--- src/rtl/program_loader.sv ---
`default_nettype none
// ============================================================================
// Module   : program_loader
// Purpose  : Receives a framed program over a byte stream, writes each 16-bit
//            word to code memory and releases the processor on a good checksum.
// Revision : 1.0  initial release
// ============================================================================
module program_loader #(
    parameter int ADDR_W = 9
) (
    input  logic              clk,
    input  logic              rst,
    input  logic              load_start,
    input  logic              rx_valid,
    input  logic [7:0]        rx_data,
    output logic              rx_ready,
    output logic              code_w_en,
    output logic [ADDR_W-1:0] code_addr_in,
    output logic [15:0]       code_in,
    output logic              run,
    output logic              err
);

    typedef enum logic [3:0] {
        S_IDLE   = 4'd0,
        S_CNT_HI = 4'd1,
        S_CNT_LO = 4'd2,
        S_DAT_HI = 4'd3,
        S_DAT_LO = 4'd4,
        S_WRITE  = 4'd5,
        S_CHECK  = 4'd6,
        S_RUN    = 4'd7,
        S_ERROR  = 4'd8
    } state_t;

    localparam int unsigned c_max_words = 32'd1 << ADDR_W;

    state_t            r_state;
    state_t            w_state_nxt;
    logic [ADDR_W:0]   r_addr;
    logic [15:0]       r_count;
    logic [15:0]       r_data;
    logic [7:0]        r_csum;

    logic              w_rx_state;
    logic              w_xfer;
    logic [15:0]       w_count_full;
    logic              w_count_ok;
    logic [ADDR_W:0]   w_addr_inc;
    logic              w_last_word;

    assign w_rx_state = (r_state == S_CNT_HI) || (r_state == S_CNT_LO) ||
                        (r_state == S_DAT_HI) || (r_state == S_DAT_LO) ||
                        (r_state == S_CHECK);

    // A restart or reset cycle never consumes a byte.
    assign rx_ready     = w_rx_state && !load_start && !rst;
    assign w_xfer       = rx_valid && rx_ready;
    assign code_w_en    = (r_state == S_WRITE) && !rst;
    assign code_addr_in = r_addr[ADDR_W-1:0];
    assign code_in      = r_data;
    assign run          = (r_state == S_RUN);
    assign err          = (r_state == S_ERROR);

    assign w_count_full = {r_count[15:8], rx_data};
    assign w_count_ok   = (w_count_full != 16'd0) &&
                          (32'(w_count_full) <= c_max_words);
    assign w_addr_inc   = r_addr + 1'b1;
    assign w_last_word  = (32'(w_addr_inc) == 32'(r_count));

    always_ff @(posedge clk) begin
        if (rst) begin
            r_state <= S_IDLE;
        end else begin
            r_state <= w_state_nxt;
        end
    end

    always_comb begin
        w_state_nxt = r_state;
        if (load_start) begin
            w_state_nxt = S_CNT_HI;
        end else begin
            case (r_state)
                S_CNT_HI: if (w_xfer) w_state_nxt = S_CNT_LO;
                S_CNT_LO: if (w_xfer) w_state_nxt = w_count_ok ? S_DAT_HI : S_ERROR;
                S_DAT_HI: if (w_xfer) w_state_nxt = S_DAT_LO;
                S_DAT_LO: if (w_xfer) w_state_nxt = S_WRITE;
                S_WRITE:  w_state_nxt = w_last_word ? S_CHECK : S_DAT_HI;
                S_CHECK:  if (w_xfer) w_state_nxt = (rx_data == r_csum) ? S_RUN : S_ERROR;
                default:  w_state_nxt = r_state;
            endcase
        end
    end

    always_ff @(posedge clk) begin
        if (rst) begin
            r_addr  <= '0;
            r_count <= '0;
            r_data  <= '0;
            r_csum  <= '0;
        end else if (load_start) begin
            r_addr <= '0;
            r_csum <= '0;
        end else begin
            case (r_state)
                S_CNT_HI: if (w_xfer) begin
                    r_count[15:8] <= rx_data;
                    r_csum        <= r_csum ^ rx_data;
                end
                S_CNT_LO: if (w_xfer) begin
                    r_count[7:0] <= rx_data;
                    r_csum       <= r_csum ^ rx_data;
                end
                S_DAT_HI: if (w_xfer) begin
                    r_data[15:8] <= rx_data;
                    r_csum       <= r_csum ^ rx_data;
                end
                S_DAT_LO: if (w_xfer) begin
                    r_data[7:0] <= rx_data;
                    r_csum      <= r_csum ^ rx_data;
                end
                S_WRITE:  r_addr <= w_addr_inc;
                default:  ;
            endcase
        end
    end

endmodule
`default_nettype wire

--- config.mk ---
export PLATFORM = asap7
export DESIGN_NAME = program_loader
export DESIGN_NICKNAME = d
export VERILOG_FILES = /design/src/rtl/program_loader.sv
export SDC_FILE = /design/constraint.sdc
export NUM_CORES = 1
export LEC_CHECK = 0
export BUFFER_PORTS_ARGS = -buffer_cell BUFx2_ASAP7_75t_R
export CORE_ASPECT_RATIO = 0.8
export CORE_MARGIN = 2.5
export CORE_UTILIZATION = 30
export CORNER = WC
export DETAILED_ROUTE_END_ITERATION = 7
export MAX_ROUTING_LAYER = M5
export PLACE_DENSITY = 0.56
export SLEW_MARGIN = 40
export SYNTH_ARGS = -nofsm -noshare
export SYNTH_HDL_FRONTEND = slang
export SYNTH_SLANG_ARGS = --single-unit
--- constraint.sdc ---
# times in ps, capacitances in fF
create_clock -name clk -period 429 [get_ports clk]
set_input_delay 0 -clock clk [delete_from_list [all_inputs] [get_ports clk]]
set_output_delay 0 -clock clk [all_outputs]
set_load 1 [all_outputs]
=== After elaboration in Yosys (flattened, before gate mapping) ===
Cells that the tools add are included.

* $add $sub $neg: 1
* $lt $le $gt $ge: 1
* Equal/unequal tests: 20
* Multiplexer cells: 10
* Bitwise operators: 2
* Reductions and logical operators: 23

{| class="wikitable"
|+ Operator list
! cell !! number
|-
| $mux 4 || 7
|-
| $pmux 4 s6 || 1
|-
| $eq 10x16->1 || 1
|-
| $eq 4x3->1 const B || 4
|-
| $le 16x10->1 const B || 1
|-
| $reduce_bool 16->1 || 1
|-
| $ne 3x3->1 const B || 5
|-
| $reduce_and 3->1 || 4
|-
| $reduce_and 6->1 || 2
|-
| $add 10x1->10 const B || 1
|-
| $ne 2x2->1 const B || 5
|-
| $eq 4x2->1 const B || 2
|-
| $eq 8x8->1 || 1
|-
| $xor 8x8->8 || 1
|-
| $reduce_bool 7->1 || 1
|-
| $reduce_bool 6->1 || 1
|-
| $logic_and 1x1->1 || 5
|-
| $eq 4x1->1 const B || 1
|-
| $eq 4x4->1 const B || 1
|-
| $logic_or 1x1->1 || 4
|-
| $reduce_or 4->1 || 1
|-
| $mux 3 || 1
|-
| $logic_not 1->1 || 2
|-
| $reduce_and 2->1 || 1
|-
| other kinds (3) || 3
|}

* Register bits: 54
* Input bits: 12

=== Depth between registers and ports, before layout ===
Gate-level depths: netlist of run 1.

* Depth after elaboration: 11
* Gate-level depth with buffers: 8
* Mapped depth without buffers: 6

=== Least setup slack after synthesis of run 1 ===
No wires, ideal clock.

* Path kind: reg2reg
* Start: register r_addr[2]
* End: register r_state[2]
* Library setup time: 28.2 ps
* Arrival: 444.2 ps
* Data required time: 400.8 ps
* Slack: -43.4 ps
* Stages on the path, launching flop included: 8
* Buffers on the path: 1
* Period minus slack after synthesis: 472.4 ps
* Path through: DFFHQNx1 OR4x1 BUFx3 OR3x1 XNOR2x2 AND5x1 AND4x1 OA21x2

* Longest elaborated chain between the ends: 4

{| class="wikitable"
|+ Ends and longest elaborated chain
! item !! line !! source
|-
| start: declaration || 40 || <nowiki>logic [ADDR_W:0] r_addr;</nowiki>
|-
| start signal: assignment || 123 || <nowiki>S_WRITE: r_addr <= w_addr_inc;</nowiki>
|-
| $add 10x1->10 || 68 || <nowiki>assign w_addr_inc = r_addr + 1'b1;</nowiki>
|-
| $eq 10x16->1 || 69 || <nowiki>assign w_last_word = (32'(w_addr_inc) == 32'(r_count));</nowiki>
|-
| $mux 3 || 89 || <nowiki>S_WRITE: w_state_nxt = w_last_word ? S_CHECK : S_DAT_HI;</nowiki>
|-
| $pmux 4 s6 || 84 || <nowiki>case (r_state)</nowiki>
|-
| end signal: assignment || 75 || <nowiki>r_state <= w_state_nxt;</nowiki>
|-
| end: declaration || 38 || <nowiki>state_t r_state;</nowiki>
|}

No other way between the ends.
A chain may end at the register's enable or synchronous reset.

=== Worst setup path after layout of run 1 ===
Same ends and word-level chain as after synthesis.

==> results of run 1 <==
## layout make-up
class / count / area [um^2] / share of cell area [%]
repair buffers: 88 / 6.619 / 13.32
inverters: 34 / 1.502 / 3.022
clock buffers: 5 / 0.5103 / 1.027
flip-flops and latches: 54 / 15.75 / 31.69
well taps: 78 / 2.274 / 4.577
clock inverters: 3 / 0.2479 / 0.4988
multi-input cells: 207 / 22.79 / 45.86
## worst min-delay path, cell delays in order
cell     delay, ps
BUFx2           20
BUFx2           41
AOI21x1         21
OA21x2          35
## synthesized netlist by cell type
library cell  number  area [um^2]
XNOR2x1            2       0.3499
OA211x2           33        3.849
AO21x1            12        1.050
AND4x1             7       0.7144
AO221x1            4       0.5832
NAND2x1           35        3.062
OAI22x1            1       0.1458
AND2x2             6       0.5249
DFFHQNx1          54        15.75
OR2x2              5       0.4374
XNOR2x2           19        3.047
NOR2x1             4       0.3499
BUFx3              6       0.5249
OR4x1              8       0.8165
AOI21x1            9        1.050
AND5x1             2       0.2333
BUFx4f             1       0.1166
OR3x1              9       0.7873
XOR2x2            11        1.764
BUFx2             61        4.447
OA21x2            11        1.123
OR5x1              1       0.1166
OAI21x1            4       0.4666
INVx1             34        1.487
AND3x1            22        1.925
AND3x2             1       0.1021
AO32x1             1       0.1166
BUFx6f             2       0.2916
## cell usage in the layout (no fill, tap or decap), types with 5 or more instances in the layout
cell / Yosys / final
BUFx2: 61 / 78
XNOR2x2: 19 / 19
AND3x1: 22 / 22
OA21x2: 11 / 11
AO21x1: 12 / 12
AOI21x1: 9 / 9
BUFx3: 6 / 9
OA211x2: 33 / 33
BUFx4: 0 / 5
DFFHQNx1: 54 / 54
OR4x1: 8 / 8
XOR2x2: 11 / 11
OR3x1: 9 / 9
NAND2x1: 35 / 35
AND4x1: 7 / 7
OR2x2: 5 / 5
AND2x2: 6 / 6
INVx1: 34 / 33
## registers in the layout, indices dropped and copies added (netlist names)
name	cells
code_in	16
r_count	16
r_addr	10
r_csum	8
r_state	4
## layer usage
layer / wire length [um] / vias to the layer above
M6: 0 / 0
M3: 409 / 146
M7: 0 / -
M2: 417 / 1604
M5: 17 / 0
M4: 70 / 31
M1: - / 1227
## power by group
| part | total, uW | switching (uW) | internal (uW) |
|---|---|---|---|
| clock | 58.9 | 39.4 | 19.5 |
| sequential | 118 | 0.696 | 118 |
| combinational | 19.3 | 10.0 | 8.68 |
| total | 197 | 50.1 | 146 |
## cell families (layout without fill, tap and decap cells)
group / after synthesis / after routing / synth area share (%)
buffers and inverters: 104 / 130 / 15.18
AND/OR/NAND/NOR: 100 / 100 / 20.05
AO/OA/AOI/OAI: 75 / 75 / 18.54
flip-flops: 54 / 54 / 34.82
XOR/XNOR: 32 / 32 / 11.41
## timing repair
action                                  in CTS  in global routing
pin swaps                                    0                  3
endpoints found under the setup margin       3                 12
resized for setup                            0                  2
hold buffers                                14                  2
setup buffers                                1                  0
endpoints found under the hold margin       37                  2
## metrics by stage
stage	setup TNS [ps]	total power, uW	hold WS [ps]	setup slack, ps
2_1_floorplan	-23.93	138.6	33.65	-23.93
3_3_place_gp	0	140.7	72.38	12.09
3_5_place_dp	0	140.8	71.95	7.141
4_1_cts	0	198.1	0.09488	1.810
5_1_grt	-5.955	202.5	1.157	-5.955
6_report	0	196.7	1.436	5.375
## worst paths after layout
check | from | depth (start not counted) | endpoint | slack [ps]
hold / removal | rx_data[5] | 4 | r_csum[5] | 1
hold reg to reg | r_csum[2] | 2 | r_csum[2] | 118
setup / recovery | r_addr[2] | 7 | r_state[2] | 5
setup reg to reg | r_addr[2] | 7 | r_state[2] | 5
==> out/qor.txt, run 1 <==
Post-route cell area - 49.69 um^2
CP delay by family, top - simple AND/OR/NAND/NOR gates
Average size of a mapped cell - 0.1239 um^2
MaxCap Viol Count - 0
Gp weighted congestion - 0.6095
Residual overflow from global routing - 0
Cts bufs inserted - 5
Class of the tightest hold or removal check - input port to register
Final wirelength - 914 um
Count of different cell masters after synthesis - 28
Placement row count - 39
Detailed-placement wirelength estimate - 681.2 um
Count of inserted antenna diode cells - 0
Critical path cell sequence - BUFx3, XNOR2x2, XNOR2x2, AND3x1, AND5x2, AND4x1, OA21x2
Clock tree buffer depth - 2
Total number of vias - 3008
Buffers and inverters on the worst path - 1
Layout Skew - 6.480 ps
Data arrival time of the critical path - 492 ps
Final #Nets - 402
Port buffer count - 40
GR M3 Demand/Resource - 6.597%
Setup Viol. Count Final - 0
First-pass GRT wire length - 1.438 mm
Global-route usage over all layers - 4.770%
Worst skew pair latency - 88 ps
Cell area after synthesis - 45.23 um^2
Fmax - 2.361 GHz
Transition time at the pin with the least slew margin - 147.5 ps
Mapped Nets - 377
Final hold viol count - 0
Area enclosed by the die boundary - 299.3 um^2
Layout cell share with drive strength beyond 1 - 47.06%
Ports placed on the boundary - 41
DIE HEIGHT - 15.98 um
Starting density of the core - 31.44%
M4 Resource Use GR - 1.404%
TritonCTS clock tree - built
Die width - 18.73 um
Leakage Power - 0.7066 uW
Kind of end point of the critical path - register
Post-layout minimum cycle time - 423.6 ps
Residual DRC count - 0
Clock Pin Slew Worst Setup and Hold Paths - 48 ps
Crit Path Max Fanout - 5
Critical-path top delay cell - DFFHQNx1
Power Dens Cells - 3958 mW/mm^2
Top cell by count, worst path - XNOR2x2
Setup repair after global routing missed its margin - yes
Crit path kind - register to register
Slew Limit Headroom - 53.91%
Routed len/inst - 1.949 um
Synth Instances - 365
Filler cell count in the final layout - 696
Largest net degree at the start of global routing - 34
Peak supply drop - 1.569 mV
Yosys synthesis warning count - 1
Layer with the highest usage - M2
Required time of the worst setup path - 497 ps
Root buf cell - BUFx4
Max-slew violation count - 0
Syn-to-layout area delta - 9.865%
Grt M2 use - 9.257%
Part of the Yosys area used for sequential elements - 34.82%
H-tree depth reported by CTS - 2
Vias in the first global route - 2767
Kind of start point of the critical path - register
Ratio of routed vias to standard cells - 6.414
Portion of the clock cycle consumed by the worst path in the final layout - 98.75%
# placed instances - 444
Iteration-0 DRC count of the detailed router - 67
Number of storage elements in the synthesis netlist - 54
Clk sink count - 54
Delay of the slowest cell on the worst path - 89 ps
Fraction of the core area covered by cells at the end of the flow - 34.54%
Final Non-Filler Cells - 469
Status - completed
First-pass iteration count of the detailed router - 4
Post-route ant nets - 0
Post-placement cell area - 47.65 um^2
Total core area - 143.9 um^2
Power figures use the tool's default switching activity.
==> run 2, diff against run 1 <==
--- a/config.mk
+++ b/config.mk
@@ -5,6 +5,7 @@
 export SDC_FILE = /design/constraint.sdc
 export NUM_CORES = 1
 export LEC_CHECK = 0
+export ABC_AREA = 1
 export BUFFER_PORTS_ARGS = -buffer_cell BUFx2_ASAP7_75t_R
 export CORE_ASPECT_RATIO = 0.8
 export CORE_MARGIN = 2.5
==> out/qor.txt, run 2 <==
Status - complete, but fails checks
Violations in the final reports - setup timing
Cts bufs inserted - 5
Kind of start point of the critical path - register
Layout Skew - 6.894 ps
Max-slew violation count - 0
Leakage Power - 0.8013 uW
Setup slack of the critical path after layout - -5.096 ps
Total number of vias - 3459
Worst reg2reg setup slack - -5 ps
MaxCap Viol Count - 0
Starting density of the core - 30.94%
Number of storage elements in the synthesis netlist - 54
Most frequent standard cell in the layout excluding fill and tap cells - BUFx2
Root buf cell - BUFx4
Fmax - 2.304 GHz
Post-synth top flop - DFFHQNx1
Worst hold path startpoint - rst
Clk sink count - 54
Power after layout - 220.3 uW
TritonCTS clock tree - built
Sw Pwr - 63.64 uW
Crit path kind - register to register
Reg2reg end - r_count[1]
First-pass iteration count of the detailed router - 4
Transition time at the pin with the least slew margin - 149.6 ps
Average size of a mapped cell - 0.1214 um^2
Switching portion of total power - 28.88%
Clock Pin Slew Worst Setup and Hold Paths - 51 ps
Portion of the clock cycle consumed by the worst path in the final layout - 101.2%
Power Dens Cells - 3924 mW/mm^2
Clock tree buffer depth - 2
Endpoint of the worst hold path - r_state[0]
Most frequent cells in the layout - BUFx2 (95), INVx1 (55), DFFHQNx1 (54)
Yosys top cell by area - DFFHQNx1
Data arrival time of the critical path - 503 ps
Count of different cell masters after synthesis - 32
Cell area after synthesis - 50.97 um^2
Residual DRC count - 0
Syn-to-layout area delta - 10.15%
Part of the Yosys area used for sequential elements - 30.89%
Proportion of power drawn by the clock network - 29.6%
Share of the synthesized area in the top cell type - 30.89%
Residual overflow from global routing - 0
Setup repair after global routing missed its margin - yes
Final wirelength - 1.088 mm
Worst reg2reg path depth - 7
Origin of the critical flop-to-flop path - r_state[1]
Crit Path Max Fanout - 16
Mapped Nets - 432
Area enclosed by the die boundary - 326.0 um^2
Worst hold slack across all endpoints - 9.488 ps
Worst skew pair latency - 91 ps
Final hold viol count - 0
Required time of the worst setup path - 498 ps
Filler cell count in the final layout - 793
Ports placed on the boundary - 41
First-pass GRT wire length - 1.670 mm
Placement row count - 42
Count of inserted antenna diode cells - 0
Worst Hold Path Cells - 6
DIE HEIGHT - 16.66 um
Top cells by area in the synthesized netlist - DFFHQNx1 (31%), OA211x2 (10%), NAND2x1 (8.6%)
Setup Viol. Count Final - 12
Peak supply drop - 1.449 mV
Post-layout minimum cycle time - 434.1 ps
Vias in the first global route - 3199
Detailed-placement wirelength estimate - 756.3 um
Internal power summed over all cells - 155.9 uW
Die width - 19.57 um
Leading cell types by count after synthesis - INVx1 (57), DFFHQNx1 (54), NAND2x1 (50)
Register share of total power - 54.6%
Class of the tightest hold or removal check - input port to register
Post-route ant nets - 0
Largest net degree at the start of global routing - 34
H-tree depth reported by CTS - 2
Global-route usage over all layers - 5.162%
Final #Nets - 473
Iteration-0 DRC count of the detailed router - 76
Ratio of routed vias to standard cells - 6.335
Slew Limit Headroom - 53.24%
Most used standard cell by instance count after synthesis - INVx1
Layout cell share with drive strength beyond 1 - 47.19%
Proportion of synthesized flip-flops having asynchronous set or reset - 0%
Synth Instances - 420
Fraction of power consumed by combinational cells - 15.8%
Total core area - 164.7 um^2
Routed len/inst - 1.993 um
Kind of end point of the critical path - register
Yosys synthesis warning count - 1
Port buffer count - 40
Gp weighted congestion - 0.5873
-- run 2: worst max path at each step --
stage	start	endpoint	depth (start not counted)
after floorplan	r_state[0]	r_csum[0]	12
after global placement	r_state[2]	r_count[10]	9
after detailed placement	r_addr[2]	r_state[0]	12
after CTS	r_state[0]	code_in[15]	9
after global routing	r_state[0]	r_count[1]	9
final	r_state[1]	r_count[1]	7
-- run 2: area by class of cell --
| cell class | count | area (um^2) | share of cell area [%] |
|---|---|---|---|
| clock buffers | 5 | 0.5103 | 0.9089 |
| clock inverters | 3 | 0.7436 | 1.324 |
| inverters | 61 | 2.814 | 5.012 |
| multi-input cells | 235 | 25.94 | 46.20 |
| flip-flops and latches | 54 | 15.75 | 28.04 |
| well taps | 84 | 2.449 | 4.363 |
| repair buffers | 104 | 7.946 | 14.15 |
-- run 2: through the flow --
stage,worst slack (ps),cell area [um^2],setup TNS [ps],instances,utilization (%)
global route,-18.26,56.15,-496.6,546,34.09
detailed placement,-3.639,51.76,-9.677,502,31.42
global placement,-3.047,51.76,-5.954,502,31.42
floorplan,-45.17,51.42,-1400,420,-
finish,-5.096,56.15,-27.97,546,34.09
CTS,0.1782,55.39,0,539,33.63
-- run 2: cell families (layout without fill, tap and decap cells) --
logic type	count (synthesis)	after routing	synth area share, %
AOI/OAI and AO/OA	100	100	21.88
and+or+nand+nor	121	122	24.34
xor gates and xnor gates	13	13	4.090
buffers and inverters	132	173	18.79
DFF	54	54	30.89
-- run 2: critical path: stages, from the launching register on --
cell and delay (ps):
DFFHQNx1 102, BUFx2 56, INVx1 34, AND3x1 48, AND2x2 47, NAND2x2 45
NAND2x1 32, OA211x2 42
-- run 2: what timing repair did --
item,in CTS,in global routing
resized for setup,5,5
endpoints found under the hold margin,29,1
gates cloned,1,1
setup endpoints to repair,25,43
pin swaps,5,17
hold buffers,24,1
setup buffers,4,5
-- run 2: layer usage --
metal,global-route usage [%],routed length [um],vias to the layer above
M1,-,-,1389
M2,9.657,492,1873
M3,7.189,481,166
M4,1.801,98,31
M5,0.6683,16,0
M6,-,0,0
M7,-,0,-
-- run 2: power by group through the flow --
stage | combinational [uW] | sequential [uW] | clock [uW]
after floorplan | 24.2 | 126 | 0
after global placement | 28.9 | 126 | 0
after detailed placement | 29.0 | 126 | 0
after CTS | 34.3 | 120 | 66.6
after global routing | 37.0 | 120 | 70.1
final | 34.9 | 120 | 65.3
==> run 3, diff against run 2 <==
--- a/config.mk
+++ b/config.mk
@@ -13,7 +13,7 @@
 export CORNER = WC
 export DETAILED_ROUTE_END_ITERATION = 7
 export MAX_ROUTING_LAYER = M5
-export PLACE_DENSITY = 0.56
+export PLACE_DENSITY = 0.58
 export SLEW_MARGIN = 40
 export SYNTH_ARGS = -nofsm -noshare
 export SYNTH_HDL_FRONTEND = slang
==> out/qor.txt, run 3 (synthesis results as in run 2) <==
Fraction of the core area covered by cells at the end of the flow - 34.65%
Status - complete, but fails checks
Sw Pwr - 62.15 uW
Layout cell share with drive strength beyond 1 - 47.98%
Max-slew violation count - 0
Slew Limit Headroom - 55.30%
Kind of start point of the critical path - register
Largest net degree at the start of global routing - 20
Crit path kind - register to register
Clock Pin Slew Worst Setup and Hold Paths - 49 ps
Termination of the worst setup path - r_count[11]
Origin of the critical flop-to-flop path - r_state[2]
Die width - 19.57 um
Clk sink count - 54
Crit Path Max Fanout - 7
Post-route ant nets - 0
Final #Nets - 482
Power Dens Cells - 3829 mW/mm^2
TritonCTS clock tree - built
Vias in the first global route - 3162
Worst setup path startpoint - r_state[2]
Switching portion of total power - 28.44%
Leakage Power - 0.8328 uW
Ports placed on the boundary - 41
Residual overflow from global routing - 0
Detailed-placement wirelength estimate - 759 um
Most frequent cells in the layout - BUFx2 (91), INVx1 (55), DFFHQNx1 (54)
Post-placement cell area - 51.69 um^2
Post-route cell area - 57.08 um^2
MaxCap Viol Count - 0
Iteration-0 DRC count of the detailed router - 44
Cts bufs inserted - 5
Root buf cell - BUFx4
Gp weighted congestion - 0.5928
Port buffer count - 40
Worst reg2reg setup slack - -4 ps
Clock tree buffer depth - 2
Post-layout minimum cycle time - 432.6 ps
Ratio of routed vias to standard cells - 6.227
Portion of the clock cycle consumed by the worst path in the final layout - 100.8%
Most frequent standard cell in the layout excluding fill and tap cells - BUFx2
Setup repair after global routing missed its margin - yes
Count of inserted antenna diode cells - 0
First-pass GRT wire length - 1.632 mm
Final hold viol count - 0
Register share of total power - 55.0%
Critical path cell sequence - NOR2x2, AND2x4, OA21x2, NAND2x2, INVx5, AND3x4, NOR2x1, AO21x1, AND2x2
Violations in the final reports - setup timing
Proportion of power drawn by the clock network - 28.8%
Routed len/inst - 1.937 um
Delay of the slowest cell on the worst path - 112 ps
Worst reg2reg path depth - 9
Worst hold slack across all endpoints - 4.035 ps
Critical-path top delay cell - DFFHQNx1
Class of the tightest hold or removal check - input port to register
Syn-to-layout area delta - 11.98%
DIE HEIGHT - 16.66 um
Setup slack of the critical path after layout - -3.568 ps
Setup Viol. Count Final - 8
Data arrival time of the critical path - 502 ps
First-pass iteration count of the detailed router - 4
Fmax - 2.312 GHz
Reg2reg end - r_count[11]
Starting density of the core - 30.94%
Residual DRC count - 0
Power after layout - 218.5 uW
Final wirelength - 1.075 mm
Required time of the worst setup path - 498 ps
Layout Skew - 6.169 ps
Transition time at the pin with the least slew margin - 143.0 ps
Worst skew pair latency - 89 ps
Placement row count - 42
Total number of vias - 3456
Global-route usage over all layers - 4.949%
Peak supply drop - 1.496 mV
Internal power summed over all cells - 155.6 uW
Kind of end point of the critical path - register
Area enclosed by the die boundary - 326.0 um^2
DP Worst Slack - -6.534 ps
Total core area - 164.7 um^2
H-tree depth reported by CTS - 2
Fraction of power consumed by combinational cells - 16.2%
==> run 3: cell count changes in the layout (fill, tap and decap cells not counted) <==
cell | previous run | this run
AND3x2 | 3 | 2
AND3x4 | 1 | 2
BUFx2 | 95 | 91
BUFx3 | 5 | 13
BUFx6f | 4 | 8
CKINVDCx5p33 | 2 | 1
INVx3 | 1 | 2
NAND2x1 | 48 | 49
==> run 3: how the worst min path moves through the flow <==
stage / startpoint / end / slack, ps / cells after the start
finish: rx_data[2] / r_count[10] / 4 / 4
global route: rx_data[3] / r_count[11] / 3 / 4
CTS: rx_data[2] / r_count[10] / 2 / 4
detailed placement: rst / r_state[0] / 27 / 2
global placement: rst / r_state[0] / 27 / 2
floorplan: rst / r_state[0] / -9 / 1
==> run 3: area by class of cell <==
| cell class | instances | area (um^2) |
|---|---|---|
| Multi-Input combinational cell | 236 | 26.13 |
| Sequential cell | 54 | 15.75 |
| Clock buffer | 5 | 0.5103 |
| Fill cell | 790 | 107.6 |
| Timing Repair Buffer | 112 | 8.938 |
| Clock inverter | 3 | 0.4957 |
| Inverter | 61 | 2.814 |
| Tap cell | 84 | 2.449 |
==> run 3: metrics by stage <==
stage          setup TNS (ps)  std cells
2_1_floorplan           -1400        420
3_3_place_gp                0        501
3_5_place_dp           -6.534        501
4_1_cts                     0        546
5_1_grt                -205.2        555
6_report               -15.84        555
==> run 3: metal layers <==
layer / share of wire (%) / track usage, % / vias up / wire length [um]
M4: 9.7 / 1.659 / 30 / 104
M3: 43 / 6.583 / 149 / 463
M7: 0 / - / - / 0
M5: 1.9 / 0.6683 / 0 / 20
M1: - / - / 1408 / -
M2: 45 / 9.649 / 1869 / 486
M6: 0 / - / 0 / 0
==> run 3: repair_timing <==
action                                 4_1_cts  5_1_grt
endpoints found under the hold margin       27        0
setup endpoints to repair                    6       38
pin swaps                                    5       11
gates resized for setup                      6       14
setup buffers                               10        7
hold buffers                                26        0
gates cloned                                 1        2
==> run 3: critical path, delay by kind of cell (launching register included) <==
family	cells	cell delay, ps
and+or+nand+nor	6	201
DFF	1	112
AOI/OAI and AO/OA	2	67
buffers and inverters	1	28
==> run 3: power groups by stage <==
stage	Sequential, uW	Combinational (uW)	Clock, uW
3_5_place_dp	126	29.1	0
2_1_floorplan	126	24.2	0
4_1_cts	120	33.8	63.8
3_3_place_gp	126	29.0	0
6_report	120	35.5	62.9
5_1_grt	120	37.4	67.0
